### config.mk
export PLATFORM = asap7
export DESIGN_NAME = avr_io_timer
export DESIGN_NICKNAME = d
export VERILOG_FILES = /design/src/rtl/avr_io_timer.sv
export SDC_FILE = /design/constraint.sdc
export NUM_CORES = 1
export LEC_CHECK = 0
export BUFFER_PORTS_ARGS = -buffer_cell BUFx2_ASAP7_75t_R
export CAP_MARGIN = 25
export CORE_MARGIN = 1.5
export CORE_UTILIZATION = 60
export CORNER = TC
export DETAILED_ROUTE_END_ITERATION = 10
export PLACE_DENSITY = 0.82
export SLEW_MARGIN = 20
export SYNTH_ARGS = -nofsm -noshare
export SYNTH_HDL_FRONTEND = slang
export SYNTH_SLANG_ARGS = --single-unit
export TNS_END_PERCENT = 1
### constraint.sdc
# times in ps, capacitances in fF
create_clock -name clk -period 330 [get_ports clk]
set_clock_uncertainty 5 [all_clocks]
set_input_delay 33 -clock clk [delete_from_list [all_inputs] [get_ports clk]]
set_output_delay 33 -clock clk [all_outputs]
set_load 5 [all_outputs]
### src/rtl/avr_io_timer.sv
// 8-bit timer/counter on the CPU I/O bus: TCNT/OCR/TCCR/TIFR at BASE_ADDR..+3.
// Ports: clk, rst, io_addr/io_read/io_write/io_din/io_dout, irq_ovf, irq_cmp, oc.
module avr_io_timer #(
  parameter logic [5:0] BASE_ADDR = 6'h30
) (
  input  logic       clk,
  input  logic       rst,
  input  logic [5:0] io_addr,
  input  logic       io_read,
  input  logic       io_write,
  input  logic [7:0] io_din,
  output logic [7:0] io_dout,
  output logic       irq_ovf,
  output logic       irq_cmp,
  output logic       oc
);

  logic [7:0] tcnt;
  logic [7:0] ocr;
  logic [6:0] tccr;
  logic       tov;
  logic       ocf;
  logic [9:0] presc;

  logic [5:0] off;
  logic       in_rng;
  logic       wr_tcnt;
  logic       wr_ocr;
  logic       wr_tccr;
  logic       wr_tifr;

  assign off     = io_addr - BASE_ADDR;
  assign in_rng  = (off < 6'd4);
  assign wr_tcnt = io_write && in_rng && (off[1:0] == 2'd0);
  assign wr_ocr  = io_write && in_rng && (off[1:0] == 2'd1);
  assign wr_tccr = io_write && in_rng && (off[1:0] == 2'd2);
  assign wr_tifr = io_write && in_rng && (off[1:0] == 2'd3);

  logic [2:0] cs;
  logic       ctc;
  logic       ocen;

  assign cs   = tccr[2:0];
  assign ctc  = tccr[3];
  assign ocen = tccr[4];

  logic [9:0] lim;
  logic       run;

  always_comb begin
    lim = 10'd0;
    run = 1'b1;
    unique case (cs)
      3'd1:    lim = 10'd0;
      3'd2:    lim = 10'd7;
      3'd3:    lim = 10'd63;
      3'd4:    lim = 10'd255;
      3'd5:    lim = 10'd1023;
      default: run = 1'b0;
    endcase
  end

  logic tick;
  logic match;
  logic ev;
  logic set_ocf;
  logic set_tov;

  assign tick  = run && (presc == lim);
  assign match = (tcnt == ocr);
  // A CPU write to TCNT pre-empts the counting event entirely.
  assign ev      = tick && !wr_tcnt;
  assign set_ocf = ev && match;
  assign set_tov = ev && (tcnt == 8'hFF) && !(ctc && match);

  logic [7:0] tcnt_nx;

  always_comb begin
    tcnt_nx = tcnt;
    if (wr_tcnt)
      tcnt_nx = io_din;
    else if (ev) begin
      if ((ctc && match) || tcnt == 8'hFF)
        tcnt_nx = 8'h00;
      else
        tcnt_nx = tcnt + 8'd1;
    end
  end

  always_ff @(posedge clk or posedge rst) begin
    if (rst) begin
      tcnt  <= 8'h00;
      ocr   <= 8'h00;
      tccr  <= 7'h00;
      tov   <= 1'b0;
      ocf   <= 1'b0;
      presc <= 10'd0;
      oc    <= 1'b0;
    end else begin
      tcnt <= tcnt_nx;
      if (wr_ocr)
        ocr <= io_din;
      if (wr_tccr)
        tccr <= io_din[6:0];
      if (wr_tccr)
        presc <= 10'd0;
      else if (run)
        presc <= tick ? 10'd0 : presc + 10'd1;
      // Setting a flag wins over a write-1-to-clear in the same cycle.
      tov <= set_tov | (tov & ~(wr_tifr & io_din[0]));
      ocf <= set_ocf | (ocf & ~(wr_tifr & io_din[1]));
      if (set_ocf && ocen)
        oc <= ~oc;
    end
  end

  assign irq_ovf = tov & tccr[5];
  assign irq_cmp = ocf & tccr[6];

  always_comb begin
    io_dout = 8'h00;
    if (io_read && in_rng) begin
      unique case (1'b1)
        off[1:0] == 2'd0: io_dout = tcnt;
        off[1:0] == 2'd1: io_dout = ocr;
        off[1:0] == 2'd2: io_dout = {1'b0, tccr};
        off[1:0] == 2'd3: io_dout = {6'b0, ocf, tov};
        default:          io_dout = 8'h00;
      endcase
    end
  end

endmodule

Yosys cells after proc, flatten, opt, wreduce, memory -nomap -nowiden
Index checks and enable logic that the tools add are counted.

word-level totals
  input port bits = 18
  flip-flop bits (word level) = 36

cells by class
  order comparisons = 1
  add/subtract/negate cells = 3
  bitwise operators = 11
  reduce and logical (&&, ||, !) cells = 20
  multiplexer cells = 10
  equal/unequal tests = 11

operators with widths
  operator               number
  $pmux 10 s4            1
  $mux 8                 4
  $pmux 8 s4             1
  $mux 10                3
  $logic_and 1x1->1      13
  $add 10x1->10 const B  1
  $eq 10x10->1           1
  $add 8x1->8 const B    1
  $eq 8x8->1             1
  $eq 8x8->1 const B     1
  $and 1x1->1            6
  $eq 3x2->1 const B     2
  $eq 3x3->1 const B     2
  $lt 6x3->1 const B     1
  $sub 6x6->6 const B    1
  $reduce_or 5->1        1
  $eq 2x2->1 const B     2
  $reduce_bool 2->1      2
  $eq 3x1->1 const B     1
  $not 1->1              3
  $eq 2x1->1 const B     1
  $logic_not 1->1        2
  $logic_not 2->1        1
  $or 1x1->1             2
  2 further kinds        2

Logic depth before layout (Yosys ltp)
Gate-level depths: netlist (run 1).

  depth after elaboration = 9
  mapped depth = 8
  gate-level depth less buffers = 6

Worst setup path after synthesis (run 1)
No wires, ideal clock.

  path kind = reg2reg
  from = reg tccr[0]
  to = reg oc
  clock period less this slack = 312.3 ps
  cell stages (with the launch flop) = 8
  arrival = 279.3 ps
  data required time = 297.0 ps
  path slack = 17.7 ps
  path through = DFFASRHQNx1 AND2x4 AO21x2 AO221x2 AO211x2 BUFx6f OR3x1 XNOR2x1

between the ends
  word-level cells in the longest chain between the ends = 7
  elaborated cells on any way between the ends = 13

ends and longest elaborated chain
  element                                         RTL line  source
  from (decl)                                     20        logic [6:0] tccr;
  from (signal assigned)                          104       tccr <= io_din[6:0];
  $eq 3x3->1, or another cell as far along        53        unique case (cs)
  $pmux 10 s4 or $reduce_or 5->1 (tied branches)  --
  $eq 10x10->1 or $mux 1 (tied branches)          69, 53
  $logic_and 1x1->1 *                             69        assign tick = run && (presc == lim);
  $logic_and 1x1->1 *                             72        assign ev = tick && !wr_tcnt;
  $logic_and 1x1->1 *                             73        assign set_ocf = ev && match;
  $logic_and 1x1->1 *                             112       if (set_ocf && ocen)
  to (signal assigned)                            113       oc <= ~oc;
  to (decl)                                       15        output logic oc

Mark *: on every way between the ends. The rest lies on a longest branch, timed or not.
A chain may end at the register's enable or synchronous reset.

Final worst setup path (run 1)
  from = reg tccr[1]
  to = reg tcnt[2]

between the ends
  word-level cells in the longest chain between the ends = 6
  elaborated cells on any way between the ends = 12

ends and longest elaborated chain
  element                                         RTL line  source
  $eq 3x3->1, or another cell as far along        53
  $pmux 10 s4 or $reduce_or 5->1 (tied branches)  --
  $eq 10x10->1 or $mux 1 (tied branches)          69, 53
  $logic_and 1x1->1 *                             69
  $logic_and 1x1->1 *                             72
  $reduce_bool 2->1 (no source line) *            --
  to (signal assigned)                            100       tcnt <= tcnt_nx;
  to (decl)                                       18        logic [7:0] tcnt;

Marks and branches as above.

==> impl_results.rst, run 1 <==
.. list-table::
   :header-rows: 1

   * - Metric
     - Value
   * - Die area
     - 118 um2
   * - Final routed wire length divided by cell count
     - 1.83 um
   * - Final hold viol count
     - 0
   * - CP cell instances
     - BUFx6f > BUFx6f > OR3x1 > NAND3x1 > AO211x2 > AO32x1 > AO222x2
   * - Number of standard cells in the final layout excluding fillers
     - 407
   * - Register-to-Register Setup Slack
     - 10 ps
   * - Worst hold margin
     - approximately 5.2 ps
   * - Most frequent cells in the layout
     - BUFx2_ASAP7_75t_R, DFFASRHQNx1_ASAP7_75t_R, TIEHIx1_ASAP7_75t_R
   * - Sw Ratio
     - 35.4%
   * - Mapped Cells
     - 269
   * - Number of global-route vias before repair
     - between 2k and 3k
   * - Final Cell Area
     - 43.8 um2
   * - Highest fanout seen on the critical path
     - 14
   * - Cell Rows
     - 28
   * - Width of the chip
     - 10.9 um
   * - Clock tree from TritonCTS
     - built
   * - Core Region
     - 59.2 um2
   * - Setup TNS
     - 0 ps
   * - Vias
     - ~2.8k
   * - First-iteration detailed-routing DRC count
     - 49
   * - Number of placed cells counting well taps
     - 390
   * - Reg2Reg Launch Point
     - tccr[1]$_DFFE_PP0P_
   * - Leakage Power
     - 34.6 nW
   * - Wire length of the first global-routing pass
     - 1200 um
   * - Share of total power in sequential cells
     - 41.7%
   * - Origin of the worst setup path
     - tccr[1]$_DFFE_PP0P_
   * - Proportion of layout cells with a drive suffix above 1
     - 40.7%
   * - Utilization after layout
     - 74.1%
   * - Total power
     - approximately 0.42 mW
   * - Crit path top cell by count
     - BUFx6f_ASAP7_75t_R
   * - Type of destination of the critical path
     - flop
   * - Synth cell types
     - 42
   * - IO buf count
     - 28
   * - Critical Path Source Type
     - flop
   * - CP Data Required Time
     - roughly 360 ps
   * - Arrival time worst endpoint
     - 352 ps
   * - Register area
     - 13.6 um2
   * - Kind of cell with the highest combined delay on the critical path
     - compound AO/OA/AOI/OAI gates
   * - Total grt overflow
     - 0
   * - Number of register bits inferred by synthesis
     - 36
   * - Final weighted congestion in routability-driven placement
     - roughly 0.55
   * - Most common cell after layout, fill and taps aside
     - BUFx2_ASAP7_75t_R
   * - Sequential share of the synthesized area
     - 36.9%
   * - Largest vdd supply drop
     - 2240 uV
   * - Total CTS buffers
     - 5
   * - Internal power component
     - 0.274 mW
   * - Syn. warnings
     - 1
   * - Area used by multi-input combinational logic
     - 20.7 um2
   * - Number of nets in the final layout
     - 369
   * - Post-layout worst setup margin
     - between 9 and 10 ps
   * - Level count of the clock H-tree
     - 2
   * - Worst path max stage delay
     - 71 ps
   * - Total half-perimeter wirelength after legalization and detailed placement
     - 580 um
   * - Worst-Margin Slew
     - 115 ps
   * - Number of search-and-repair iterations in the first detailed-routing pass
     - 4
   * - Final worst path period share
     - 97.1%
   * - Cell at the slowest stage of the critical path
     - DFFASRHQNx1_ASAP7_75t_R
   * - Power density cells
     - approximately 9700 nW/um2
   * - Final count of pins violating max slew
     - 0
   * - Clock power frac
     - roughly 18%
   * - Final wirelength
     - 746 um
   * - Crit path buf inv count
     - 2
   * - Vias/cell
     - 6.83
   * - Global-route usage over all layers
     - 7.68%
   * - Max capacitance violation total
     - 0
   * - Worst-case setup slack after placement
     - 6.02 ps
   * - Remaining number of nets flagged by the antenna check after routing
     - 0
   * - Setup repair after global routing missed its margin
     - false
   * - Most used flip-flop cell after synthesis
     - DFFASRHQNx1_ASAP7_75t_R
   * - Pin count of the biggest net entering global routing
     - 37
   * - Switching component of the power
     - 0.150 mW
   * - Gate power share
     - about two fifths
   * - Post-synthesis average cell area
     - 0.137 um2
   * - Height of the die
     - 10.9 um
   * - Worst slew margin
     - 64.0%
   * - Area of placed instances
     - 42.3 um2
   * - Netlist area before placement
     - 37.0 um2
   * - Post-detailed-route DRC marker count
     - 0
   * - Worst setup path category
     - reg -> reg
   * - Cell count along the critical path
     - 7
   * - Boundary pin count
     - 29
   * - Syn-to-layout area delta
     - 18.6%
   * - Initial standard-cell utilization of the core
     - ~62%
   * - Time the worst path needs with I/O delays and setup
     - 320 ps
   * - Antenna cells
     - 0
   * - Clock slew seen by the registers of the worst setup and hold paths
     - 32 ps
   * - Clock tree root buffer cell
     - BUFx2_ASAP7_75t_R
   * - Outcome
     - finished, final reports clean
   * - Number of filler cells placed in the layout
     - 313
   * - R2r worst-path depth
     - 7
   * - Termination of the worst setup path
     - tcnt[2]$_DFFE_PP0P_
   * - Final setup viols
     - 0
   * - Reg-to-reg endpoint
     - tcnt[2]$_DFFE_PP0P_
   * - Sinks on Clock Net
     - 36
   * - Max clock buf depth
     - 2
   * - Top achievable clock speed
     - 3.12 GHz
   * - Ys async rst share
     - 100%
   * - HP Class
     - in -> async
   * - Clock latency of the later-clocked register in the worst-skew pair
     - 52 ps
==> synth_stat cells (all sizes together), types with 5 or more instances <==
master     count  share of area (%)
NOR2          16                3.9
AO21           8                1.9
INV           28                3.5
NAND2         32                7.6
AND2          14                3.5
AND3          14                3.3
OA211          9                2.8
AO22           5                1.8
DFFASRHQN     36                 37
OR3           13                3.1
OA21          25                6.9
BUF           13                3.5
OR4            7                2.1
XOR2           9                3.9
AO222          5                2.4
AO221          5                2.1
==> tightest hold or removal path, cell delays in order <==
cell and delay (ps):
BUFx2_ASAP7_75t_R 15, INVx1_ASAP7_75t_R 7, BUFx3_ASAP7_75t_R 47
==> per-layer routing <==
layer | global-route usage (%) | vias up | wire [um]
M5 | 1.89 | 0 | 20
M2 | 15.9 | 1497 | 252
M3 | 17.2 | 194 | 400
M4 | 1.89 | 23 | 73
M6 | 0 | 0 | 0
M7 | 0 | - | 0
M1 | - | 1065 | -
==> sequential cells by signal, summed over array words and instances, names as in the netlist <==
register and count:
tcnt 8, presc 10, tov 1, ocr 8
tccr 7, ocf 1, oc 1
==> layout make-up <==
cell class | instances | area share [%]
repair buffers | 53 | 9.78
clock buffers | 7 | 1.63
multi-input cells | 191 | 47.2
well taps | 56 | 3.72
inverters | 28 | 2.93
tie cells | 36 | 3.59
flip-flops and latches | 36 | 31.1
==> what timing repair did <==
item,4_1_cts,5_1_grt
setup buffers,0,2
resized for setup,0,0
hold endpoints to repair,15,0
hold buffers,8,0
endpoints found under the setup margin,0,7
==> kinds of logic (layout without fill, tap and decap cells) <==
kind of cell / count (synthesis) / in the layout / share of synthesized area (%)
buffers and inverters: 41 / 88 / 6.98
AO/OA/AOI/OAI: 71 / 71 / 23.3
flip-flops: 36 / 36 / 36.9
XOR/XNOR: 13 / 13 / 5.68
AND/OR/NAND/NOR: 107 / 107 / 27.0
other: 1 / 36 / 0.118
==> power by group through the flow <==
| stage | Sequential [mW] | Clock, mW | Combinational, mW |
|---|---|---|---|
| floorplan | 0.174 | 0 | 0.143 |
| CTS | 0.178 | 0.0772 | 0.165 |
| finish | 0.176 | 0.0768 | 0.170 |
| global placement | 0.181 | 0 | 0.161 |
| global route | 0.178 | 0.0807 | 0.177 |
| detailed placement | 0.182 | 0 | 0.163 |
==> how the worst min path moves through the flow <==
stage,to,depth (start not counted)
final,presc[5]$_DFFE_PP0P_,3
after global routing,presc[5]$_DFFE_PP0P_,3
after CTS,presc[2]$_DFFE_PP0P_,3
after detailed placement,ocr[7]$_DFFE_PP0P_,2
after global placement,ocr[7]$_DFFE_PP0P_,2
after floorplan,ocr[0]$_DFFE_PP0P_,2
Power figures use the tool's default switching activity.
==> inputs of run 2 (changes only) <==
PLACE_DENSITY = 0.94   (was 0.82)
==> impl_results.rst, run 2 (same netlist as run 1, synthesis figures left out) <==
.. list-table::
   :header-rows: 1

   * - Metric
     - Value
   * - Outcome
     - finished, final reports clean
   * - Syn-to-layout area delta
     - 17.8%
   * - Core Region
     - 59.2 um2
   * - Sinks on Clock Net
     - 36
   * - Largest vdd supply drop
     - ~3300 uV
   * - M3 routed WL
     - 389 um
   * - First-iteration detailed-routing DRC count
     - 62
   * - Clock tree root buffer cell
     - BUFx2_ASAP7_75t_R
   * - Number of search-and-repair iterations in the first detailed-routing pass
     - 4
   * - Clock latency of the later-clocked register in the worst-skew pair
     - 54 ps
   * - Wire length of the first global-routing pass
     - 1220 um
   * - Max clock buf depth
     - 2
   * - Biggest registers after layout
     - presc: 10 flops, ocr: 8 flops, tcnt: 8 flops
   * - Global-route usage over all layers
     - 7.74%
   * - Worst hold margin
     - 5.36 ps
   * - Highest fanout seen on the critical path
     - 14
   * - Worst path max stage delay
     - 63 ps
   * - Register with the highest flop count
     - presc
   * - R2r worst-path depth
     - 7
   * - Worst slew margin
     - around 66%
   * - Register-to-Register Setup Slack
     - 16 ps
   * - Final setup viols
     - 0
   * - Level count of the clock H-tree
     - 2
   * - IO buf count
     - 28
   * - Top routing layer used
     - M5
   * - HP Class
     - in -> async
   * - Kind of cell with the highest combined delay on the critical path
     - compound AO/OA/AOI/OAI gates
   * - CP Data Required Time
     - 361 ps
   * - Time the worst path needs with I/O delays and setup
     - 314 ps
   * - Leakage Power
     - 34.1 nW
   * - Setup repair after global routing missed its margin
     - false
   * - Max capacitance violation total
     - 0
   * - Post-detailed-route DRC marker count
     - 0
   * - Total half-perimeter wirelength after legalization and detailed placement
     - roughly 570 um
   * - Number of filler cells placed in the layout
     - 312
   * - Clock slew seen by the registers of the worst setup and hold paths
     - 35 ps
   * - Arrival time worst endpoint
     - 345 ps
   * - Flip-flop count of the largest register after layout
     - 10
   * - Number of standard cells in the final layout excluding fillers
     - ~410
   * - Cell at the slowest stage of the critical path
     - DFFASRHQNx1_ASAP7_75t_R
   * - Number of placed cells counting well taps
     - 387
   * - Top achievable clock speed
     - approximately 3.2 GHz
   * - Proportion of layout cells with a drive suffix above 1
     - 40.4%
   * - Number of nets in the final layout
     - 366
   * - Setup TNS
     - 0 ps
   * - Most frequent cells in the layout
     - BUFx2_ASAP7_75t_R, DFFASRHQNx1_ASAP7_75t_R, TIEHIx1_ASAP7_75t_R
   * - Cell Rows
     - 28
   * - Total grt overflow
     - 0
   * - Width of the chip
     - 10.9 um
   * - Worst-Margin Slew
     - about 110 ps
   * - Utilization after layout
     - between 70% and 80%
   * - Cell count along the critical path
     - 7
   * - Critical Path Source Type
     - flop
   * - Antenna cells
     - 0
   * - Final worst path period share
     - a little over nine tenths
   * - Reg-to-reg endpoint
     - presc[8]$_DFFE_PP0P_
   * - Final wirelength
     - 750 um
   * - Most common cell after layout, fill and taps aside
     - BUFx2_ASAP7_75t_R
   * - Total CTS buffers
     - 5
   * - Height of the die
     - 10.9 um
   * - Final routed wire length divided by cell count
     - 1.85 um
   * - Routed M2 length
     - 253 um
   * - Clock tree from TritonCTS
     - built
   * - Number of global-route vias before repair
     - 2567
   * - Type of destination of the critical path
     - flop
   * - Boundary pin count
     - 29
   * - Initial standard-cell utilization of the core
     - a little over three fifths
   * - Vias
     - between 2k and 3k
   * - Pin count of the biggest net entering global routing
     - 37
   * - Die area
     - about 120 um2
   * - Final count of pins violating max slew
     - 0
   * - Remaining number of nets flagged by the antenna check after routing
     - 0
   * - Final hold viol count
     - 0
   * - Power density cells
     - ~9600 nW/um2
   * - Worst setup path category
     - reg -> reg
   * - Cells resized by post-CTS repair
     - 0
   * - Final weighted congestion in routability-driven placement
     - 0.584
   * - M4 layer wire length in the routed design
     - between 80 and 90 um
   * - CP cell instances
     - BUFx6f > INVx1 > OR3x1 > NAND3x1 > AO211x2 > AO221x2 > AND2x2
   * - Vias/cell
     - 7.08
   * - Crit path buf inv count
     - 2
   * - Reg2Reg Launch Point
     - tccr[2]$_DFFE_PP0P_
==> run 2: cell types whose count changed in the layout (fill, tap and decap cells not counted), sizes merged <==
cell / previous run / this run
INV: 28 / 29
BUF: 60 / 57
==> run 2: cell type report <==
| cell class | count | area (um2) | share of cell area [%] |
|---|---|---|---|
| Inverter | 28 | 1.28 | 2.95 |
| Sequential cell | 36 | 13.6 | 31.3 |
| Timing Repair Buffer | 50 | 4.02 | 9.24 |
| Multi-Input combinational cell | 191 | 20.7 | 47.5 |
| Clock buffer | 7 | 0.612 | 1.41 |
| Tie cell | 36 | 1.57 | 3.61 |
| Clock inverter | 1 | 0.0875 | 0.201 |
| Tap cell | 56 | 1.63 | 3.75 |
==> run 2: worst register-to-register path, stage delays in order (launching register included) <==
cell,delay [ps]
DFFASRHQNx1_ASAP7_75t_R,63
BUFx6f_ASAP7_75t_R,23
INVx1_ASAP7_75t_R,22
OR3x1_ASAP7_75t_R,38
NAND3x1_ASAP7_75t_R,28
AO211x2_ASAP7_75t_R,56
AO221x2_ASAP7_75t_R,43
AND2x2_ASAP7_75t_R,20
==> run 2: timing repair <==
item | in CTS | in global routing
hold buffers | 8 | 0
endpoints found under the setup margin | 2 | 8
endpoints found under the hold margin | 19 | 0
setup buffers | 1 | 1
==> run 2: power by group <==
part           switching [mW]  leakage [nW]  internal (mW)
registers              0.0331          6.54          0.144
clock network          0.0437         0.750         0.0299
logic                  0.0760          26.8         0.0935
total                   0.153          34.1          0.267
==> run 2: worst max path at each step <==
stage,startpoint,slack (ps),end
2_1_floorplan,tccr[0]$_DFFE_PP0P_,18,oc$_DFFE_PP0P_
3_3_place_gp,tccr[2]$_DFFE_PP0P_,11,tcnt[2]$_DFFE_PP0P_
3_5_place_dp,tccr[2]$_DFFE_PP0P_,4,tcnt[5]$_DFFE_PP0P_
4_1_cts,tccr[1]$_DFFE_PP0P_,2,tcnt[2]$_DFFE_PP0P_
5_1_grt,tccr[2]$_DFFE_PP0P_,6,presc[8]$_DFFE_PP0P_
6_report,tccr[2]$_DFFE_PP0P_,16,presc[8]$_DFFE_PP0P_
==> run 2: metal layers <==
metal / global-route usage (%) / up-vias
M1: - / 1060
M2: 16.2 / 1577
M3: 16.9 / 207
M4: 1.63 / 24
M5: 2.57 / 0
M6: 0 / 0
M7: 0 / -
==> run 2: stage by stage <==
step	instance area (um2)	total power, mW	setup slack (ps)
floorplan	38.5	0.317	17.7
global placement	42.0	0.340	10.6
detailed placement	42.0	0.344	4.21
CTS	43.4	0.418	2.01
global route	43.6	0.432	6.46
finish	43.6	0.420	15.9
==> inputs of run 3 (changes only) <==
--- a/constraint.sdc
+++ b/constraint.sdc
@@ -4,3 +4,3 @@
 set_input_delay 33 -clock clk [delete_from_list [all_inputs] [get_ports clk]]
 set_output_delay 33 -clock clk [all_outputs]
-set_load 5 [all_outputs]
+set_load 1 [all_outputs]
==> impl_results.rst, run 3 (same netlist as run 1, synthesis figures left out) <==
.. list-table::
   :header-rows: 1

   * - Metric
     - Value
   * - Height of the die
     - ~11 um
   * - Post-layout worst setup margin
     - ~16 ps
   * - Biggest registers after layout
     - presc: 10 flops, ocr: 8 flops, tcnt: 8 flops
   * - Final routed wire length divided by cell count
     - roughly 1.8 um
   * - Final count of pins violating max slew
     - 0
   * - Crit path buf inv count
     - 2
   * - Highest fanout seen on the critical path
     - 14
   * - Number of placed cells counting well taps
     - 388
   * - Number of global-route vias before repair
     - 2489
   * - Flip-flop count of the largest register after layout
     - 10
   * - Number of filler cells placed in the layout
     - about 310
   * - Outcome
     - finished, final reports clean
   * - Core Region
     - between 50 and 60 um2
   * - Area of placed instances
     - 42.1 um2
   * - Setup TNS
     - 0 ps
   * - Reg2Reg Launch Point
     - tccr[2]$_DFFE_PP0P_
   * - Clock slew seen by the registers of the worst setup and hold paths
     - between 30 and 40 ps
   * - Max capacitance violation total
     - 0
   * - Worst-Margin Slew
     - 113 ps
   * - CP Data Required Time
     - 362 ps
   * - Vias
     - 2800
   * - Clock tree root buffer cell
     - BUFx2_ASAP7_75t_R
   * - Total CTS buffers
     - 5
   * - Final worst path period share
     - between 90% and 100%
   * - Antenna cells
     - 0
   * - Kind of cell with the highest combined delay on the critical path
     - compound AO/OA/AOI/OAI gates
   * - Final Cell Area
     - 43.7 um2
   * - Die area
     - 118 um2
   * - Clock tree from TritonCTS
     - built
   * - CP cell instances
     - BUFx6f > INVx1 > OR3x1 > NAND3x1 > AO211x2 > AO32x1 > AO222x2
   * - Origin of the worst setup path
     - tccr[2]$_DFFE_PP0P_
   * - Largest vdd supply drop
     - 2250 uV
   * - Power density cells
     - 9640 nW/um2
   * - Number of standard cells in the final layout excluding fillers
     - 405
   * - Remaining number of nets flagged by the antenna check after routing
     - 0
   * - Most frequent cells in the layout
     - BUFx2_ASAP7_75t_R, DFFASRHQNx1_ASAP7_75t_R, TIEHIx1_ASAP7_75t_R
   * - Total half-perimeter wirelength after legalization and detailed placement
     - 549 um
   * - Leakage Power
     - between 30 and 40 nW
   * - Initial standard-cell utilization of the core
     - roughly 62%
   * - Final wirelength
     - 742 um
   * - Proportion of layout cells with a drive suffix above 1
     - 40.4%
   * - Final hold viol count
     - 0
   * - Register area
     - 13.6 um2
   * - Width of the chip
     - between 10 and 15 um
   * - Type of destination of the critical path
     - flop
   * - Worst setup path category
     - reg -> reg
   * - Setup repair after global routing missed its margin
     - false
   * - Cell at the slowest stage of the critical path
     - DFFASRHQNx1_ASAP7_75t_R
   * - Level count of the clock H-tree
     - 2
   * - Cells resized by post-CTS repair
     - 0
   * - Arrival time worst endpoint
     - about 350 ps
   * - Number of search-and-repair iterations in the first detailed-routing pass
     - 4
   * - Worst path max stage delay
     - ~64 ps
   * - Final setup viols
     - 0
   * - Critical Path Source Type
     - flop
   * - Clock latency of the later-clocked register in the worst-skew pair
     - between 50 and 60 ps
   * - First-iteration detailed-routing DRC count
     - 66
   * - Register with the highest flop count
     - presc
   * - Syn-to-layout area delta
     - 18.1%
   * - Worst-case setup slack after placement
     - 3.34 ps
   * - Pin count of the biggest net entering global routing
     - 37
   * - Register-to-Register Setup Slack
     - 16 ps
   * - Area used by multi-input combinational logic
     - 20.7 um2
   * - Global-route usage over all layers
     - 7.59%
   * - Cell Rows
     - 28
   * - Max clock buf depth
     - 2
   * - Final weighted congestion in routability-driven placement
     - 0.572
   * - Vias/cell
     - 6.91
   * - Post-detailed-route DRC marker count
     - 0
   * - Time the worst path needs with I/O delays and setup
     - 314 ps
   * - HP Class
     - in -> async
   * - Worst slew margin
     - 64.8%
   * - IO buf count
     - 28
   * - Most common cell after layout, fill and taps aside
     - BUFx2_ASAP7_75t_R
   * - Boundary pin count
     - 29
   * - Top achievable clock speed
     - 3.18 GHz
   * - Utilization after layout
     - 73.8%
   * - Wire length of the first global-routing pass
     - 1170 um
   * - Total grt overflow
     - 0
   * - Sinks on Clock Net
     - 36
   * - Number of nets in the final layout
     - around 370
[run 3: cell count changes in the layout (fill, tap and decap cells not counted)]
cell	delta
BUFx2_ASAP7_75t_R	-1
BUFx3_ASAP7_75t_R	+1
BUFx8_ASAP7_75t_R	+1
INVx4_ASAP7_75t_R	-1
[run 3: worst reg2reg max path, stage delays in order, from the launching register on]
cell	delay, ps
DFFASRHQNx1_ASAP7_75t_R	64
BUFx6f_ASAP7_75t_R	23
INVx1_ASAP7_75t_R	21
OR3x1_ASAP7_75t_R	38
NAND3x1_ASAP7_75t_R	29
AO211x2_ASAP7_75t_R	56
AO32x1_ASAP7_75t_R	37
AO222x2_ASAP7_75t_R	25
[run 3: through the flow]
step	power (mW)	hold WS [ps]
2_1_floorplan	0.313	33.9
3_3_place_gp	0.338	58.2
3_5_place_dp	0.341	58.0
4_1_cts	0.420	8.07
5_1_grt	0.434	6.59
6_report	0.421	4.95
[run 3: per-layer routing]
metal | vias up | wire length, um | track usage (%)
M1 | 1061 | - | -
M2 | 1527 | 248 | 16.4
M3 | 192 | 379 | 15.8
M4 | 20 | 89 | 1.76
M5 | 0 | 24 | 2.75
M6 | 0 | 0 | 0
M7 | - | 0 | 0
[run 3: path summary, 6_finish.rpt]
| kind | depth (start not counted) | end |
|---|---|---|
| hold reg to reg | 1 | ocr[0]$_DFFE_PP0P_ |
| hold / removal | 3 | ocr[7]$_DFFE_PP0P_ |
| min in group clk | 3 | ocr[7]$_DFFE_PP0P_ |
| setup reg to reg | 7 | tcnt[5]$_DFFE_PP0P_ |
| setup / recovery | 7 | tcnt[5]$_DFFE_PP0P_ |
| max in group asynchronous | 3 | tcnt[6]$_DFFE_PP0P_ |
[run 3: power breakdown]
part	switching, mW	internal [mW]
sequential	0.0326	0.144
combinational	0.0720	0.0940
clock	0.0430	0.0357
[run 3: repair_timing]
item | 4_1_cts | 5_1_grt
hold buffers | 8 | 0
hold endpoints to repair | 16 | 0
setup endpoints to repair | 5 | 0
setup buffers | 2 | 0
[run 3: layout make-up]
type	count	area share (%)
multi-input cells	191	47.4
flip-flops and latches	36	31.3
repair buffers	51	9.42
well taps	56	3.74
tie cells	36	3.61
inverters	28	2.94
clock buffers	7	1.64
